===== config.mk =====
export PLATFORM = ihp-sg13g2
export DESIGN_NAME = mem_bus_ctrl_flat
export DESIGN_NICKNAME = d
export VERILOG_FILES = /design/src/rtl/mem_bus_ctrl_if.sv /design/src/rtl/mem_bus_ctrl.sv /design/src/flat_wrapper.sv
export SDC_FILE = /design/constraint.sdc
export NUM_CORES = 1
export LEC_CHECK = 0
export ABC_AREA = 1
export BUFFER_PORTS_ARGS = -buffer_cell sg13g2_buf_2
export CAP_MARGIN = 10
export CORE_MARGIN = 20
export CORE_UTILIZATION = 30
export DETAILED_ROUTE_END_ITERATION = 16
export GPL_ROUTABILITY_DRIVEN = 0
export SETUP_SLACK_MARGIN = 0.1
export SKIP_LAST_GASP = 1
export SLEW_MARGIN = 20
export SYNTH_ARGS = -nofsm -noshare
export SYNTH_HDL_FRONTEND = slang
export SYNTH_SLANG_ARGS = --single-unit

===== constraint.sdc =====
create_clock -name clk -period 1.4 [get_ports clk]
set_input_delay 0.07 -clock clk [delete_from_list [all_inputs] [get_ports clk]]
set_output_delay 0.07 -clock clk [all_outputs]
set_load 0.02 [all_outputs]

===== src/rtl/mem_bus_ctrl_if.sv =====
// rtl/mem_bus_ctrl_if.sv - request and external bus signals of the memory bus controller
interface mem_bus_ctrl_if;
    logic [23:0] req_addr;
    logic        req_re;
    logic        req_we;
    logic        req_word;
    logic [15:0] req_wdata;
    logic [15:0] rdata_o;
    logic        stall_o;
    logic        err_o;
    logic [22:0] bus_addr;
    logic        bus_cs_n;
    logic        bus_oe_n;
    logic        bus_we_n;
    logic [1:0]  bus_be_n;
    logic [15:0] bus_dout;
    logic        bus_dout_en;
    logic [15:0] bus_din;
    logic        bus_ready_i;

    // slave: the controller; master: pipeline stage plus the external device
    modport slave (
        input  req_addr, req_re, req_we, req_word, req_wdata, bus_din, bus_ready_i,
        output rdata_o, stall_o, err_o, bus_addr, bus_cs_n, bus_oe_n, bus_we_n,
        output bus_be_n, bus_dout, bus_dout_en
    );
    modport master (
        output req_addr, req_re, req_we, req_word, req_wdata, bus_din, bus_ready_i,
        input  rdata_o, stall_o, err_o, bus_addr, bus_cs_n, bus_oe_n, bus_we_n,
        input  bus_be_n, bus_dout, bus_dout_en
    );
endinterface


===== src/rtl/mem_bus_ctrl.sv =====
// rtl/mem_bus_ctrl.sv - timed 16-bit async SRAM/peripheral bus cycle generator with stall and timeout
module mem_bus_ctrl #(
    parameter int RD_WAIT = 1,
    parameter int WR_WAIT = 1,
    parameter int TIMEOUT = 255
) (
    input  logic          clk,
    input  logic          rst_n,
    mem_bus_ctrl_if.slave bus
);
    localparam logic [1:0] S_IDLE   = 2'd0;
    localparam logic [1:0] S_ACCESS = 2'd1;
    localparam logic [1:0] S_DONE   = 2'd2;
    localparam logic [15:0] TO_LAST = (TIMEOUT == 0) ? 16'd0 : 16'(TIMEOUT - 1);

    logic [1:0]  state;
    logic [3:0]  wcnt;
    logic [15:0] tcnt;
    logic        is_wr;
    logic [15:0] rdata_q;
    logic        err_q;
    logic        cs_n_q, oe_n_q, we_n_q, dout_en_q;
    logic [1:0]  be_n_q;
    logic [22:0] addr_q;
    logic [15:0] dout_q;
    logic        req_any, timed_out, finish;

    always_comb begin
        req_any   = bus.req_re | bus.req_we;
        timed_out = (TIMEOUT != 0) && (wcnt == 4'd0) && !bus.bus_ready_i && (tcnt == TO_LAST);
        finish    = (state == S_ACCESS) && (wcnt == 4'd0) && (bus.bus_ready_i || timed_out);
    end

    always_ff @(posedge clk) begin
        if (!rst_n) begin
            state     <= S_IDLE;
            wcnt      <= 4'd0;
            tcnt      <= 16'd0;
            is_wr     <= 1'b0;
            rdata_q   <= 16'd0;
            err_q     <= 1'b0;
            cs_n_q    <= 1'b1;
            oe_n_q    <= 1'b1;
            we_n_q    <= 1'b1;
            dout_en_q <= 1'b0;
            be_n_q    <= 2'b11;
            addr_q    <= 23'd0;
            dout_q    <= 16'd0;
        end else begin
            err_q <= 1'b0;
            case (state)
                S_IDLE: begin
                    if (req_any) begin
                        // a simultaneous read is dropped in favour of the write
                        is_wr     <= bus.req_we;
                        wcnt      <= bus.req_we ? 4'(WR_WAIT) : 4'(RD_WAIT);
                        tcnt      <= 16'd0;
                        addr_q    <= bus.req_addr[23:1];
                        cs_n_q    <= 1'b0;
                        oe_n_q    <= bus.req_we;
                        we_n_q    <= ~bus.req_we;
                        dout_en_q <= bus.req_we;
                        be_n_q    <= bus.req_word ? 2'b00 : (bus.req_addr[0] ? 2'b10 : 2'b01);
                        dout_q    <= bus.req_word ? bus.req_wdata : {2{bus.req_wdata[7:0]}};
                        state     <= S_ACCESS;
                    end
                end
                S_ACCESS: begin
                    if (wcnt != 4'd0) begin
                        wcnt <= wcnt - 4'd1;
                    end else if (!bus.bus_ready_i) begin
                        tcnt <= tcnt + 16'd1;
                    end
                    if (finish) begin
                        if (!is_wr) begin
                            rdata_q <= bus.bus_ready_i ? bus.bus_din : 16'hFFFF;
                        end
                        err_q     <= timed_out;
                        cs_n_q    <= 1'b1;
                        oe_n_q    <= 1'b1;
                        we_n_q    <= 1'b1;
                        dout_en_q <= 1'b0;
                        be_n_q    <= 2'b11;
                        state     <= S_DONE;
                    end
                end
                S_DONE:  state <= S_IDLE;
                default: state <= S_IDLE;
            endcase
        end
    end

    assign bus.stall_o     = !rst_n || (req_any && (state != S_DONE));
    assign bus.rdata_o     = rdata_q;
    assign bus.err_o       = err_q;
    assign bus.bus_addr    = addr_q;
    assign bus.bus_cs_n    = cs_n_q;
    assign bus.bus_oe_n    = oe_n_q;
    assign bus.bus_we_n    = we_n_q;
    assign bus.bus_be_n    = be_n_q;
    assign bus.bus_dout    = dout_q;
    assign bus.bus_dout_en = dout_en_q;
endmodule

===== src/flat_wrapper.sv =====
// flat-port wrapper written by rule: the top's interface ports become plain ports
module mem_bus_ctrl_flat 
#(
    parameter int RD_WAIT = 1,
    parameter int WR_WAIT = 1,
    parameter int TIMEOUT = 255
)
  (clk, rst_n, bus_req_addr, bus_req_re, bus_req_we, bus_req_word, bus_req_wdata, bus_bus_din, bus_bus_ready_i, bus_rdata_o, bus_stall_o, bus_err_o, bus_bus_addr, bus_bus_cs_n, bus_bus_oe_n, bus_bus_we_n, bus_bus_be_n, bus_bus_dout, bus_bus_dout_en);
  mem_bus_ctrl_if bus_i ();
  input  logic clk;
  input  logic rst_n;
  input wire logic [$bits(bus_i.req_addr)-1:0] bus_req_addr;
  input wire logic [$bits(bus_i.req_re)-1:0] bus_req_re;
  input wire logic [$bits(bus_i.req_we)-1:0] bus_req_we;
  input wire logic [$bits(bus_i.req_word)-1:0] bus_req_word;
  input wire logic [$bits(bus_i.req_wdata)-1:0] bus_req_wdata;
  input wire logic [$bits(bus_i.bus_din)-1:0] bus_bus_din;
  input wire logic [$bits(bus_i.bus_ready_i)-1:0] bus_bus_ready_i;
  output wire logic [$bits(bus_i.rdata_o)-1:0] bus_rdata_o;
  output wire logic [$bits(bus_i.stall_o)-1:0] bus_stall_o;
  output wire logic [$bits(bus_i.err_o)-1:0] bus_err_o;
  output wire logic [$bits(bus_i.bus_addr)-1:0] bus_bus_addr;
  output wire logic [$bits(bus_i.bus_cs_n)-1:0] bus_bus_cs_n;
  output wire logic [$bits(bus_i.bus_oe_n)-1:0] bus_bus_oe_n;
  output wire logic [$bits(bus_i.bus_we_n)-1:0] bus_bus_we_n;
  output wire logic [$bits(bus_i.bus_be_n)-1:0] bus_bus_be_n;
  output wire logic [$bits(bus_i.bus_dout)-1:0] bus_bus_dout;
  output wire logic [$bits(bus_i.bus_dout_en)-1:0] bus_bus_dout_en;
  assign bus_i.req_addr = bus_req_addr;
  assign bus_i.req_re = bus_req_re;
  assign bus_i.req_we = bus_req_we;
  assign bus_i.req_word = bus_req_word;
  assign bus_i.req_wdata = bus_req_wdata;
  assign bus_i.bus_din = bus_bus_din;
  assign bus_i.bus_ready_i = bus_bus_ready_i;
  assign bus_rdata_o = bus_i.rdata_o;
  assign bus_stall_o = bus_i.stall_o;
  assign bus_err_o = bus_i.err_o;
  assign bus_bus_addr = bus_i.bus_addr;
  assign bus_bus_cs_n = bus_i.bus_cs_n;
  assign bus_bus_oe_n = bus_i.bus_oe_n;
  assign bus_bus_we_n = bus_i.bus_we_n;
  assign bus_bus_be_n = bus_i.bus_be_n;
  assign bus_bus_dout = bus_i.bus_dout;
  assign bus_bus_dout_en = bus_i.bus_dout_en;
  mem_bus_ctrl #(.RD_WAIT(RD_WAIT), .WR_WAIT(WR_WAIT), .TIMEOUT(TIMEOUT)) u_core (.clk(clk), .rst_n(rst_n), .bus(bus_i));
endmodule

==> results of run 1 <==
-- cell usage in the layout (no fill, tap or decap), types with 4 or more instances in the layout --
| cell | count |
|---|---|
| a21oi_1 | 72 |
| buf_1 | 52 |
| buf_16 | 16 |
| buf_2 | 133 |
| dfrbpq_1 | 79 |
| dfrbpq_2 | 6 |
| dlygate4sd3_1 | 43 |
| inv_1 | 72 |
| nand2_1 | 27 |
| nand2_2 | 7 |
| nand3_1 | 7 |
| nand4_1 | 4 |
| nor2_1 | 11 |
| nor2_2 | 6 |
| nor2b_1 | 4 |
| nor3_1 | 10 |
| nor3_2 | 5 |
| o21ai_1 | 89 |
| tiehi | 85 |
-- final cells by class --
class                           instances  share of cell area
Tie cell                               85              0.0574
Clock inverter                         11             0.00557
Sequential cell                        85               0.388
Inverter                               66              0.0349
Timing Repair Buffer                  231               0.218
Clock buffer                           17              0.0697
Multi-Input combinational cell        259               0.226
-- state kept, by name, summed over array words and instances, names as in the netlist --
signal,cells
u_core.is_wr,1
u_core.bus.bus_be_n,2
u_core.bus.bus_we_n,1
u_core.tcnt,16
u_core.state,2
u_core.bus.bus_cs_n,1
u_core.bus.bus_addr,23
u_core.bus.err_o,1
u_core.bus.bus_dout,16
u_core.wcnt,4
u_core.bus.rdata_o,16
u_core.bus.bus_dout_en,1
u_core.bus.bus_oe_n,1
-- routing by layer --
layer | wire length, um | part of all wire
Metal3 | 8240 | 0.49
Metal2 | 8470 | 0.50
Metal5 | 5 | 0.00029
Metal4 | 249 | 0.015
-- cell families after synthesis --
group | after synthesis | synth area share
AOI/OAI and AO/OA | 166 | 0.214
buffers and inverters | 91 | 0.0819
DFF | 85 | 0.582
other | 1 | 0.00101
and+or+nand+nor | 93 | 0.121
-- worst min-delay path by stage --
stage | from | to | slack [ns] | cells past startpoint
finish | bus_bus_din[10] | u_core.bus.rdata_o[10] | 0.009 | 3
global route | bus_bus_din[11] | u_core.bus.rdata_o[11] | 0.01 | 3
CTS | bus_req_we | u_core.bus.bus_oe_n | 0.002 | 3
global placement | bus_req_wdata[3] | u_core.bus.bus_dout[3] | 0.26 | 3
floorplan | bus_req_we | u_core.is_wr | 0.17 | 2
detailed placement | bus_req_wdata[3] | u_core.bus.bus_dout[3] | 0.27 | 3
-- power by group --
part	total (mW)	switching [mW]	internal (mW)
combinational	0.869	0.511	0.357
sequential	3.62	0.0774	3.54
clock	2.52	0.790	1.73
-- worst min-delay path, stage by stage --
cell and delay (ns):
buf_2 0.06, o21ai_1 0.08, a21oi_1 0.05
-- timing repair --
| item | 4_1_cts | 5_1_grt |
|---|---|---|
| hold endpoints to repair | 42 | 1 |
| hold buffers | 42 | 1 |
| setup buffers | 1 | 17 |
| cloned | 0 | 0 |
| resized for setup | 6 | 21 |
| pin swaps | 0 | 9 |
| endpoints found under the setup margin | 17 | 44 |
-- metrics by stage --
| stage | setup WS, ns | hold WS [ns] | area, um^2 | setup TNS, ns |
|---|---|---|---|---|
| final | 0.0751 | 0.00867 | 10800 | 0 |
| after global routing | -0.00997 | 0.0122 | 10800 | -0.0173 |
| after CTS | 0.104 | 0.00219 | 10500 | 0 |
| after detailed placement | 0.0425 | 0.273 | 9010 | 0 |
| after global placement | 0.147 | 0.265 | 9010 | 0 |
| after floorplan | 0.252 | 0.173 | 7760 | 0 |
==> key figures, run 1 <==
Outcome
  – Status: complete, but fails checks
  – Failing checks: max-fanout violations

Die
  – Initial Util: 0.307
  – Core ar.: 23300 um^2
  – Ports: 125
  – Die W: 194 um
  – Floorplan row count: 40
  – Well Taps: 0
  – Die height: 194 um
  – Die area: 37800 um^2

Setup path
  – Critical setup path kind: flop to flop
  – CP delay by family, top: buffers and inverters
  – Crit path to: u_core.bus.err_o
  – Reg2reg end: u_core.bus.err_o
  – Crit Path Max Fanout: 4
  – Worst Path Arrival: 1.48 ns
  – RR Startpoint: u_core.tcnt[13]
  – Top cell by count, worst path: buf_1
  – Crit. End Element: flop
  – WP depth: 12
  – Crit path from: u_core.tcnt[13]
  – Slowest cell delay on critical path: 0.20 ns
  – R2r worst-path depth: 12
  – Register-to-register setup slack: 0.08 ns
  – Slowest CP cell: dfrbpq_2
  – Req. time, crit path: 1.55 ns
  – Startpoint types: flop
  – Worst path cell trace: inv_2, nand4_1, nor3_2, nand3b_1, buf_1, buf_1, buf_1, buf_1, buf_1, buf_1, buf_1, nor4_1
  – Worst Path Buf+Inv: 8

Logic synthesis
  – Top post-synthesis cells by area: dfrbpq_1, o21ai_1, a21oi_1
  – Area of the mapped netlist: 7150 um^2
  – Ys flop type: dfrbpq_1
  – Post-synthesis register bit count: 85
  – Dominant cell by count in the synthesized netlist: o21ai_1
  – Cell taking the most area after synthesis: dfrbpq_1
  – Yosys Warn Count: 1
  – Yosys top cell area share: 0.582
  – Library cells used by synthesis: 27
  – Register area share after synthesis: 0.582
  – Post-synth top cells: o21ai_1, dfrbpq_1, a21oi_1
  – Syn avg cell area: 16.4 um^2
  – Post-synthesis instance total: 436

Global route
  – GRT Max-Usage Layer: Metal2
  – Largest net degree at the start of global routing: 17
  – GR Util Metal4: 0.000583
  – Initial antenna violation count: 0
  – GRT Metal2 Usage: 0.141
  – Tot GR Track Use: 0.0605
  – Global-route wire length before repair: 26300 um
  – Gr ovfl total: 0
  – Vias in the first global route: 3988
  – Global routing usage on Metal3: 0.105

Drt
  – DR WL/cell: 22.5 um
  – Vias/cell: 5.15
  – Antenna Nets Post-Route: 0
  – DRC: 0
  – Vias: 3882
  – Initial DRC count: 146
  – Final WL: 17000 um
  – DR pass1 iterations: 4

Timing
  – Final worst-path cycle share: 0.946
  – Fin. max-slew vios: 0
  – Peak Freq: 755 MHz
  – RSZ-0062 raised after global routing: yes
  – Clock skew: 0.00739 ns
  – Max-fanout violation count: 1
  – Final Hold Fails: 0
  – Rel. slew slack: 0.927
  – Worst slew pin tran: 0.183 ns
  – Finish-stage setup viols: 0
  – Final worst path period need: 1.32 ns

Worst hold path
  – Min-Delay Path Class: primary input to flop

Clock network
  – Root buf cell: buf_8
  – Max Root-Sink Buffers: 2
  – CTS tree: built
  – Total CTS buffers: 17
  – Clock Sinks: 85
  – Clk slew on worst S/H paths: 0.03 ns
  – H-tree depth: 4
  – Skew-Pair Late Insertion Delay: 0.30 ns

Finish
  – Reg area: 4170 um^2
  – Layout fillers: 1372
  – Core Util, Final: 0.462
  – Share of cells above drive strength 1: 0.245
  – Layout Cells excl Fill: 754
  – Area Overhead vs Synth: 50.3%
  – Diodes inserted: 0
  – Area of the multi-input gates: 2430 um^2
  – Final net count: 807

Placed design
  – I/O Buffers: 124
  – Dpl cells: 665
  – Final HPWL DP: 13000 um

Job
  – Max-Cap Viols: 0

Power
  – VDD IR max: 0.0107 V
  – P per Cell Area: 652 nW/um^2
  – Total chip power: 7.01 mW
  – Leakage power: 860 nW
Note: power is estimated with default switching activity, not from simulation.
==> run 2: changes to the inputs <==
==> constraint.sdc (replaced) <==
create_clock -name clk -period 1.7 [get_ports clk]
set_input_delay 0.085 -clock clk [delete_from_list [all_inputs] [get_ports clk]]
set_output_delay 0.085 -clock clk [all_outputs]
set_load 0.02 [all_outputs]
==> run 2 against run 1 <==
  * Critical endpoint is now u_core.tcnt[15]
  * Largest cell class unchanged
  * The flow still finishes with violations (max-fanout violations)
  * Non-clock buffer count down 44
  * First-iteration DRC count rose by 6.2%
  * Routed wire length up 2.1%
  * Register-to-register slack better by 0.13 ns
  * Global-route usage is 0.11 points higher
  * Via count fell by 3.3%
==> key figures, run 2 (synthesis gave the netlist of run 1 again) <==
Setup path
  – Reg2reg end: u_core.tcnt[15]
  – Crit Path Max Fanout: 5 (+1)
  – Req. time, crit path: 1.88 ns (+0.33 ns)
  – Worst Path Buf+Inv: 1 (-7)
  – Worst Path Arrival: 1.67 ns (+0.19 ns)
  – CP delay by family, top: simple AND/OR/NAND/NOR gates
  – R2r worst-path depth: 9 (-3)
  – Startpoint types: flop
  – Critical setup path kind: flop to flop
  – Register-to-register setup slack: 0.21 ns (+0.13 ns)
  – RR Startpoint: u_core.tcnt[2]
  – Worst path cell trace: nand2_1, nor3_2, nand4_1, buf_4, nor3_1, nand2_1, nor3_1, nand3_1, nor2b_1
  – Slowest cell delay on critical path: 0.22 ns (+0.02 ns)
  – Crit. End Element: flop
  – Slowest CP cell: dfrbpq_1

Finish
  – Share of cells above drive strength 1: 0.228 (-0.0172)
  – Final net count: 763 (-5.5%)
  – Most frequent cells in the layout: buf_2, o21ai_1, dfrbpq_1, tiehi, inv_1
  – Max reg flops: 23 (unchanged)
  – Design area: 10200 um^2 (-5.3%)
  – Core Util, Final: 0.437 (-0.0243)
  – Commonest non-fill, non-tap cell in the layout: buf_2
  – Area of the multi-input gates: 2400 um^2 (-1.3%)
  – Layout fillers: 1399 (+2.0%)
  – Diodes inserted: 0 (unchanged)
  – Reg area: 4160 um^2 (-0.26%)
  – Area Overhead vs Synth: 42.4%

Global route
  – Tot GR Track Use: 0.0617 (+0.00115)
  – Vias in the first global route: 3920 (-1.7%)
  – Initial antenna violation count: 0 (unchanged)
  – Largest net degree at the start of global routing: 17 (unchanged)
  – Gr ovfl total: 0 (unchanged)
  – Global-route wire length before repair: 26900 um (+2.1%)

Die
  – Initial Util: 0.307 (unchanged)
  – Floorplan row count: 40 (unchanged)
  – Core ar.: 23300 um^2 (unchanged)
  – Well Taps: 0 (unchanged)
  – Die W: 194 um (unchanged)
  – Die area: 37800 um^2 (unchanged)
  – Die height: 194 um (unchanged)
  – Ports: 125 (unchanged)

Placed design
  – Post-DP Area: 8930 um^2 (-0.91%)
  – Final HPWL DP: 13200 um (+1.4%)
  – I/O Buffers: 124 (unchanged)

Clock network
  – Total CTS buffers: 17 (unchanged)
  – Skew-Pair Late Insertion Delay: 0.29 ns (about the same)
  – CTS tree: built
  – Clk slew on worst S/H paths: 0.03 ns (about the same)
  – H-tree depth: 4 (unchanged)
  – Clock Sinks: 85 (unchanged)
  – Root buf cell: buf_8
  – Max Root-Sink Buffers: 2 (unchanged)

Timing
  – RSZ-0062 raised after global routing: no
  – Final worst path period need: 1.49 ns (+0.170 ns)
  – Rel. slew slack: 0.897 (-0.0302)
  – Worst slew pin tran: 0.259 ns (+0.0758 ns)
  – Final Hold Fails: 0 (unchanged)
  – Peak Freq: 669 MHz (-11%)
  – Setup TNS: 0 ns (unchanged)
  – Max-fanout violation count: 1 (unchanged)
  – Clock skew: 0.00741 ns (+0.0000190 ns)
  – Final worst-path cycle share: 0.879 (-0.0671)
  – Finish-stage setup viols: 0 (unchanged)
  – Fin. max-slew vios: 0 (unchanged)

Worst hold path
  – Hold Path End: u_core.is_wr
  – Worst Hold Path Cells: 3 (unchanged)
  – Min-Delay Path Class: primary input to flop
  – Worst hold start: bus_req_we

Drt
  – DR WL Metal4: 269 um (+8.0%)
  – Antenna Nets Post-Route: 0 (unchanged)
  – DRT Metal2 WL: 8530 um (+0.63%)
  – Vias/cell: 5.29 (+2.7%)
  – DR pass1 iterations: 4 (unchanged)
  – Final WL: 17300 um (+2.1%)
  – Initial DRC count: 155 (+6.2%)
  – DR WL/cell: 24.4 um (+8.5%)
  – Vias: 3753 (-3.3%)
  – DRC: 0 (unchanged)
  – Routed Metal3 length: 8540 um (+3.6%)

Power
  – VDD IR max: 0.0158 V (+47%)
  – Leakage power: 886 nW (+3.0%)
  – P per Cell Area: 563 nW/um^2 (-14%)

Job
  – Max-Cap Viols: 0 (unchanged)

Outcome
  – Status: complete, but fails checks
  – Failing checks: max-fanout violations
-- run 2: cell count changes in the layout (fill, tap and decap cells not counted), moves of 6 or more --
cell | before | now
dlygate4sd3_1 | 43 | 26
buf_2 | 133 | 127
buf_1 | 52 | 33
dfrbpq_2 | 6 | 0
dfrbpq_1 | 79 | 85
-- run 2: routing by layer --
layer | track usage | share of wire
Metal5 | 0 | 0.000058
Metal3 | 0.109 | 0.49
Metal4 | 0.000117 | 0.016
Metal2 | 0.141 | 0.49
-- run 2: worst reg2reg max path, delay by kind of cell, from the launching register on --
kind,cells,stage delay (ns)
buffers and inverters,1,0.12
flip-flops,1,0.22
AND/OR/NAND/NOR,8,1.04
-- run 2: worst max path at each step --
| stage | depth (start not counted) | startpoint | endpoint | slack, ns |
|---|---|---|---|---|
| after CTS | 8 | u_core.tcnt[2] | u_core.tcnt[15] | 0.19 |
| after global placement | 8 | bus_req_we | u_core.tcnt[9] | 0.28 |
| after detailed placement | 9 | u_core.state[0] | u_core.tcnt[12] | 0.23 |
| final | 9 | u_core.tcnt[2] | u_core.tcnt[15] | 0.21 |
| after global routing | 9 | u_core.state[0] | u_core.tcnt[12] | 0.11 |
| after floorplan | 11 | u_core.tcnt[5] | u_core.bus.rdata_o[10] | 0.55 |
-- run 2: area by class of cell --
| cell class | instances | share of cell area |
|---|---|---|
| inverter | 66 | 0.0363 |
| multi-input combinational | 259 | 0.235 |
| tie | 85 | 0.0606 |
| timing repair buffer | 187 | 0.180 |
| sequential | 85 | 0.409 |
| clock inverter | 11 | 0.00588 |
| clock buffer | 17 | 0.0736 |
-- run 2: per-stage QoR --
step | power [mW] | cells | setup slack, ns | hold WS (ns)
after floorplan | 3.34 | 520 | 0.552 | 0.188
after global placement | 3.60 | 654 | 0.284 | 0.273
after detailed placement | 3.62 | 654 | 0.226 | 0.281
after CTS | 5.78 | 708 | 0.186 | 0.00571
after global routing | 5.94 | 710 | 0.110 | 0.00757
final | 5.74 | 710 | 0.205 | 0.00795
-- run 2: power by group --
group / internal, mW / switching [mW] / total (mW)
Clock: 1.43 / 0.670 / 2.10
Combinational: 0.247 / 0.416 / 0.663
Sequential: 2.91 / 0.0629 / 2.98
-- run 2: timing repair --
action                                 4_1_cts  5_1_grt
gates resized for setup                      0        1
setup endpoints to repair                    0        3
hold buffers                                26        0
setup buffers                                0        2
endpoints found under the hold margin       25        0
==> run 3: changes to the inputs <==
--- a/config.mk
+++ b/config.mk
@@ -5,7 +5,7 @@
 export SDC_FILE = /design/constraint.sdc
 export NUM_CORES = 1
 export LEC_CHECK = 0
-export ABC_AREA = 1
+export ABC_AREA = 0
 export BUFFER_PORTS_ARGS = -buffer_cell sg13g2_buf_2
 export CAP_MARGIN = 10
 export CORE_MARGIN = 20
==> constraint.sdc (replaced) <==
create_clock -name clk -period 1.58 [get_ports clk]
set_input_delay 0.079 -clock clk [delete_from_list [all_inputs] [get_ports clk]]
set_output_delay 0.079 -clock clk [all_outputs]
set_load 0.02 [all_outputs]
==> run 3 against run 2 <==
  * The flow still finishes with violations (max-fanout violations)
  * Sequential power grew 6%
  * Critical path depth shrank 4
  * Total power grew 7.9%
  * Sequential share of layout area shrank 3.5 points
  * Clock power grew 7%
  * Register-to-register slack is essentially flat
  * Cell area grew 9.2%
  * First-iteration DRC count grew 6.5%
==> key figures, run 3 <==
Global route
  – Tot GR Track Use: 0.0597 (-0.00196)
  – Initial antenna violation count: 0 (unchanged)
  – Vias in the first global route: 4299 (+9.7%)
  – Largest net degree at the start of global routing: 17 (unchanged)
  – Gr ovfl total: 0 (unchanged)
  – Global-route wire length before repair: 27900 um (+3.9%)

Clock network
  – Post-CTS Resized: 0 (unchanged)
  – CTS tree: built
  – Total CTS buffers: 17 (unchanged)
  – Skew-Pair Late Insertion Delay: 0.31 ns (+0.02 ns)
  – Clock Sinks: 85 (unchanged)
  – Max Root-Sink Buffers: 2 (unchanged)
  – H-tree depth: 4 (unchanged)
  – Post-CTS Hold Buffers: 48 (+85%)
  – Post-CTS Setup Inserts: 0 (unchanged)
  – Root buf cell: buf_8
  – Clk slew on worst S/H paths: 0.03 ns (about the same)

Timing
  – Finish-stage setup viols: 0 (unchanged)
  – Setup ws final: 0.212 ns (+0.00672 ns)
  – Final Hold Fails: 0 (unchanged)
  – Max-fanout violation count: 1 (unchanged)
  – Rel. slew slack: 0.850 (-0.0467)
  – RSZ-0062 raised after global routing: no
  – Worst slew pin tran: 0.376 ns (+0.117 ns)
  – Clock skew: 0.00883 ns (+0.00143 ns)
  – Setup TNS: 0 ns (unchanged)
  – Final worst path period need: 1.37 ns (-0.127 ns)
  – Final worst-path cycle share: 0.866 (-0.0134)
  – Fin. max-slew vios: 0 (unchanged)
  – Peak Freq: 731 MHz (+9.3%)

Finish
  – Max reg flops: 23 (unchanged)
  – Most frequent cells in the layout: buf_2, dfrbpq_1, tiehi
  – Commonest non-fill, non-tap cell in the layout: buf_2
  – Diodes inserted: 0 (unchanged)
  – Reg area: 4160 um^2 (unchanged)
  – Area of the multi-input gates: 3220 um^2 (+34%)
  – Area Overhead vs Synth: 42.0%
  – Final net count: 808 (+5.9%)
  – Layout fillers: 1559 (+11%)
  – Share of cells above drive strength 1: 0.220 (-0.00830)

Setup path
  – Critical setup path kind: flop to flop
  – Worst Path Arrival: 1.55 ns (-0.12 ns)
  – Slowest cell delay on critical path: 0.39 ns (+0.17 ns)
  – Req. time, crit path: 1.76 ns (-0.12 ns)
  – Crit. End Element: flop
  – Slowest CP cell: dlygate4sd3_1
  – Worst path cell trace: or4_1, or3_1, o21ai_1, dlygate4sd3_1, a21oi_2
  – Crit Path Max Fanout: 8 (+3)
  – Startpoint types: flop

Power
  – Sw Share: 0.195 (-0.00524)
  – Internal: 4.98 mW (+8.6%)
  – VDD IR max: 0.00666 V (-58%)
  – P_sw: 1.21 mW (+5.1%)
  – P per Cell Area: 556 nW/um^2 (-1.2%)
  – Leakage power: 975 nW (+10%)
  – Clock network fraction of design power: 0.361 (-0.005)
  – Flop pwr share: 0.512 (-0.007)
  – Logic pwr share: 0.127 (+0.011)

Outcome
  – Failing checks: max-fanout violations
  – Status: complete, but fails checks

Drt
  – Vias: 3999 (+6.6%)
  – Vias/cell: 5.30 (+0.20%)
  – Initial DRC count: 165 (+6.5%)
  – Antenna Nets Post-Route: 0 (unchanged)
  – DR pass1 iterations: 4 (unchanged)
  – DR WL/cell: 23.5 um (-3.6%)
  – DRC: 0 (unchanged)
  – Final WL: 17800 um (+2.5%)

Logic synthesis
  – Post-synth top cells: dfrbpq_1, nand2_1, nor2_1
  – Cell taking the most area after synthesis: dfrbpq_1
  – Syn avg cell area: 17.0 um^2 (+3.8%)
  – Post-synthesis instance total: 460 (+5.5%)
  – Area of the mapped netlist: 7830 um^2 (+9.5%)
  – Register area share after synthesis: 0.532 (-0.0507)
  – Yosys Warn Count: 1 (unchanged)
  – Library cells used by synthesis: 34 (+26%)
  – Ys flop type: dfrbpq_1
  – Yosys top cell area share: 0.532 (-0.0507)
  – Post-synthesis register bit count: 85 (unchanged)
  – Dominant cell by count in the synthesized netlist: dfrbpq_1
  – Top post-synthesis cells by area: dfrbpq_1, nand2_1, a21oi_1

Placed design
  – Final HPWL DP: 13300 um (+0.88%)
  – I/O Buffers: 124 (unchanged)
  – Dpl ws: 0.315 ns (+0.0893 ns)

Die
  – Ports: 125 (unchanged)
  – Well Taps: 0 (unchanged)
  – Die W: 202 um (+3.7%)
  – Initial Util: 0.306 (-0.00103)
  – Floorplan row count: 42 (+5.0%)
  – Die area: 40600 um^2 (+7.5%)
  – Die height: 202 um (+3.7%)
  – Core ar.: 25600 um^2 (+9.9%)

Job
  – Max-Cap Viols: 0 (unchanged)

Worst hold path
  – Min-Delay Path Class: primary input to flop
run 3: worst paths after layout:
kind	start	end	slack (ns)	cells past startpoint
worst min register to register	u_core.bus.bus_addr[20]	u_core.bus.bus_addr[20]	0.30	2
worst max register to register	u_core.wcnt[0]	u_core.bus.rdata_o[7]	0.21	5
worst min-delay path	bus_bus_din[14]	u_core.bus.rdata_o[14]	0.02	3
worst max-delay path	u_core.wcnt[0]	u_core.bus.rdata_o[7]	0.21	5
run 3: area by class of cell:
type                    count  share of cell area
repair buffers            219               0.205
clock buffers              17              0.0673
multi-input cells         331               0.289
tie cells                  85              0.0554
flip-flops and latches     85               0.374
clock inverters            11             0.00538
inverters                   7             0.00342
run 3: metrics by stage:
| stage | hold WS [ns] | area [um^2] | cells | total power, mW | utilization |
|---|---|---|---|---|---|
| finish | 0.0210 | 11100 | 755 | 6.19 | 0.435 |
| global route | 0.0176 | 11100 | 755 | 6.42 | 0.435 |
| CTS | 0.00624 | 11100 | 755 | 6.24 | 0.435 |
| detailed placement | 0.252 | 9530 | 679 | 3.91 | 0.372 |
| global placement | 0.251 | 9530 | 679 | 3.90 | 0.372 |
| floorplan | 0.185 | 8440 | 544 | 3.62 | - |
run 3: metal layers:
layer	wire (um)	vias up	global-route usage
Metal5	0	-	0
Metal4	225	0	0.000540
Metal3	8180	50	0.0977
Metal2	9360	1800	0.146
Metal1	-	2149	-
run 3: cells by family after synthesis:
kind of cell / share of synthesized area
AND/OR/NAND/NOR: 0.236
AO/OA/AOI/OAI: 0.128
flip-flops: 0.532
buffers and inverters: 0.0570
multiplexers: 0.0463
other: 0.000926
run 3: worst max-delay path: cells and delay by family (launching register included):
family,cells,cell delay (ns)
flip-flops,1,0.21
AND/OR/NAND/NOR,2,0.55
buffers and inverters,1,0.39
AO/OA/AOI/OAI,2,0.11
run 3: power groups by stage:
stage	combinational [mW]	clock [mW]	sequential (mW)
2_1_floorplan	0.351	0	3.27
3_3_place_gp	0.707	0	3.19
3_5_place_dp	0.710	0	3.20
4_1_cts	0.785	2.28	3.17
5_1_grt	0.867	2.37	3.18
6_report	0.785	2.24	3.17
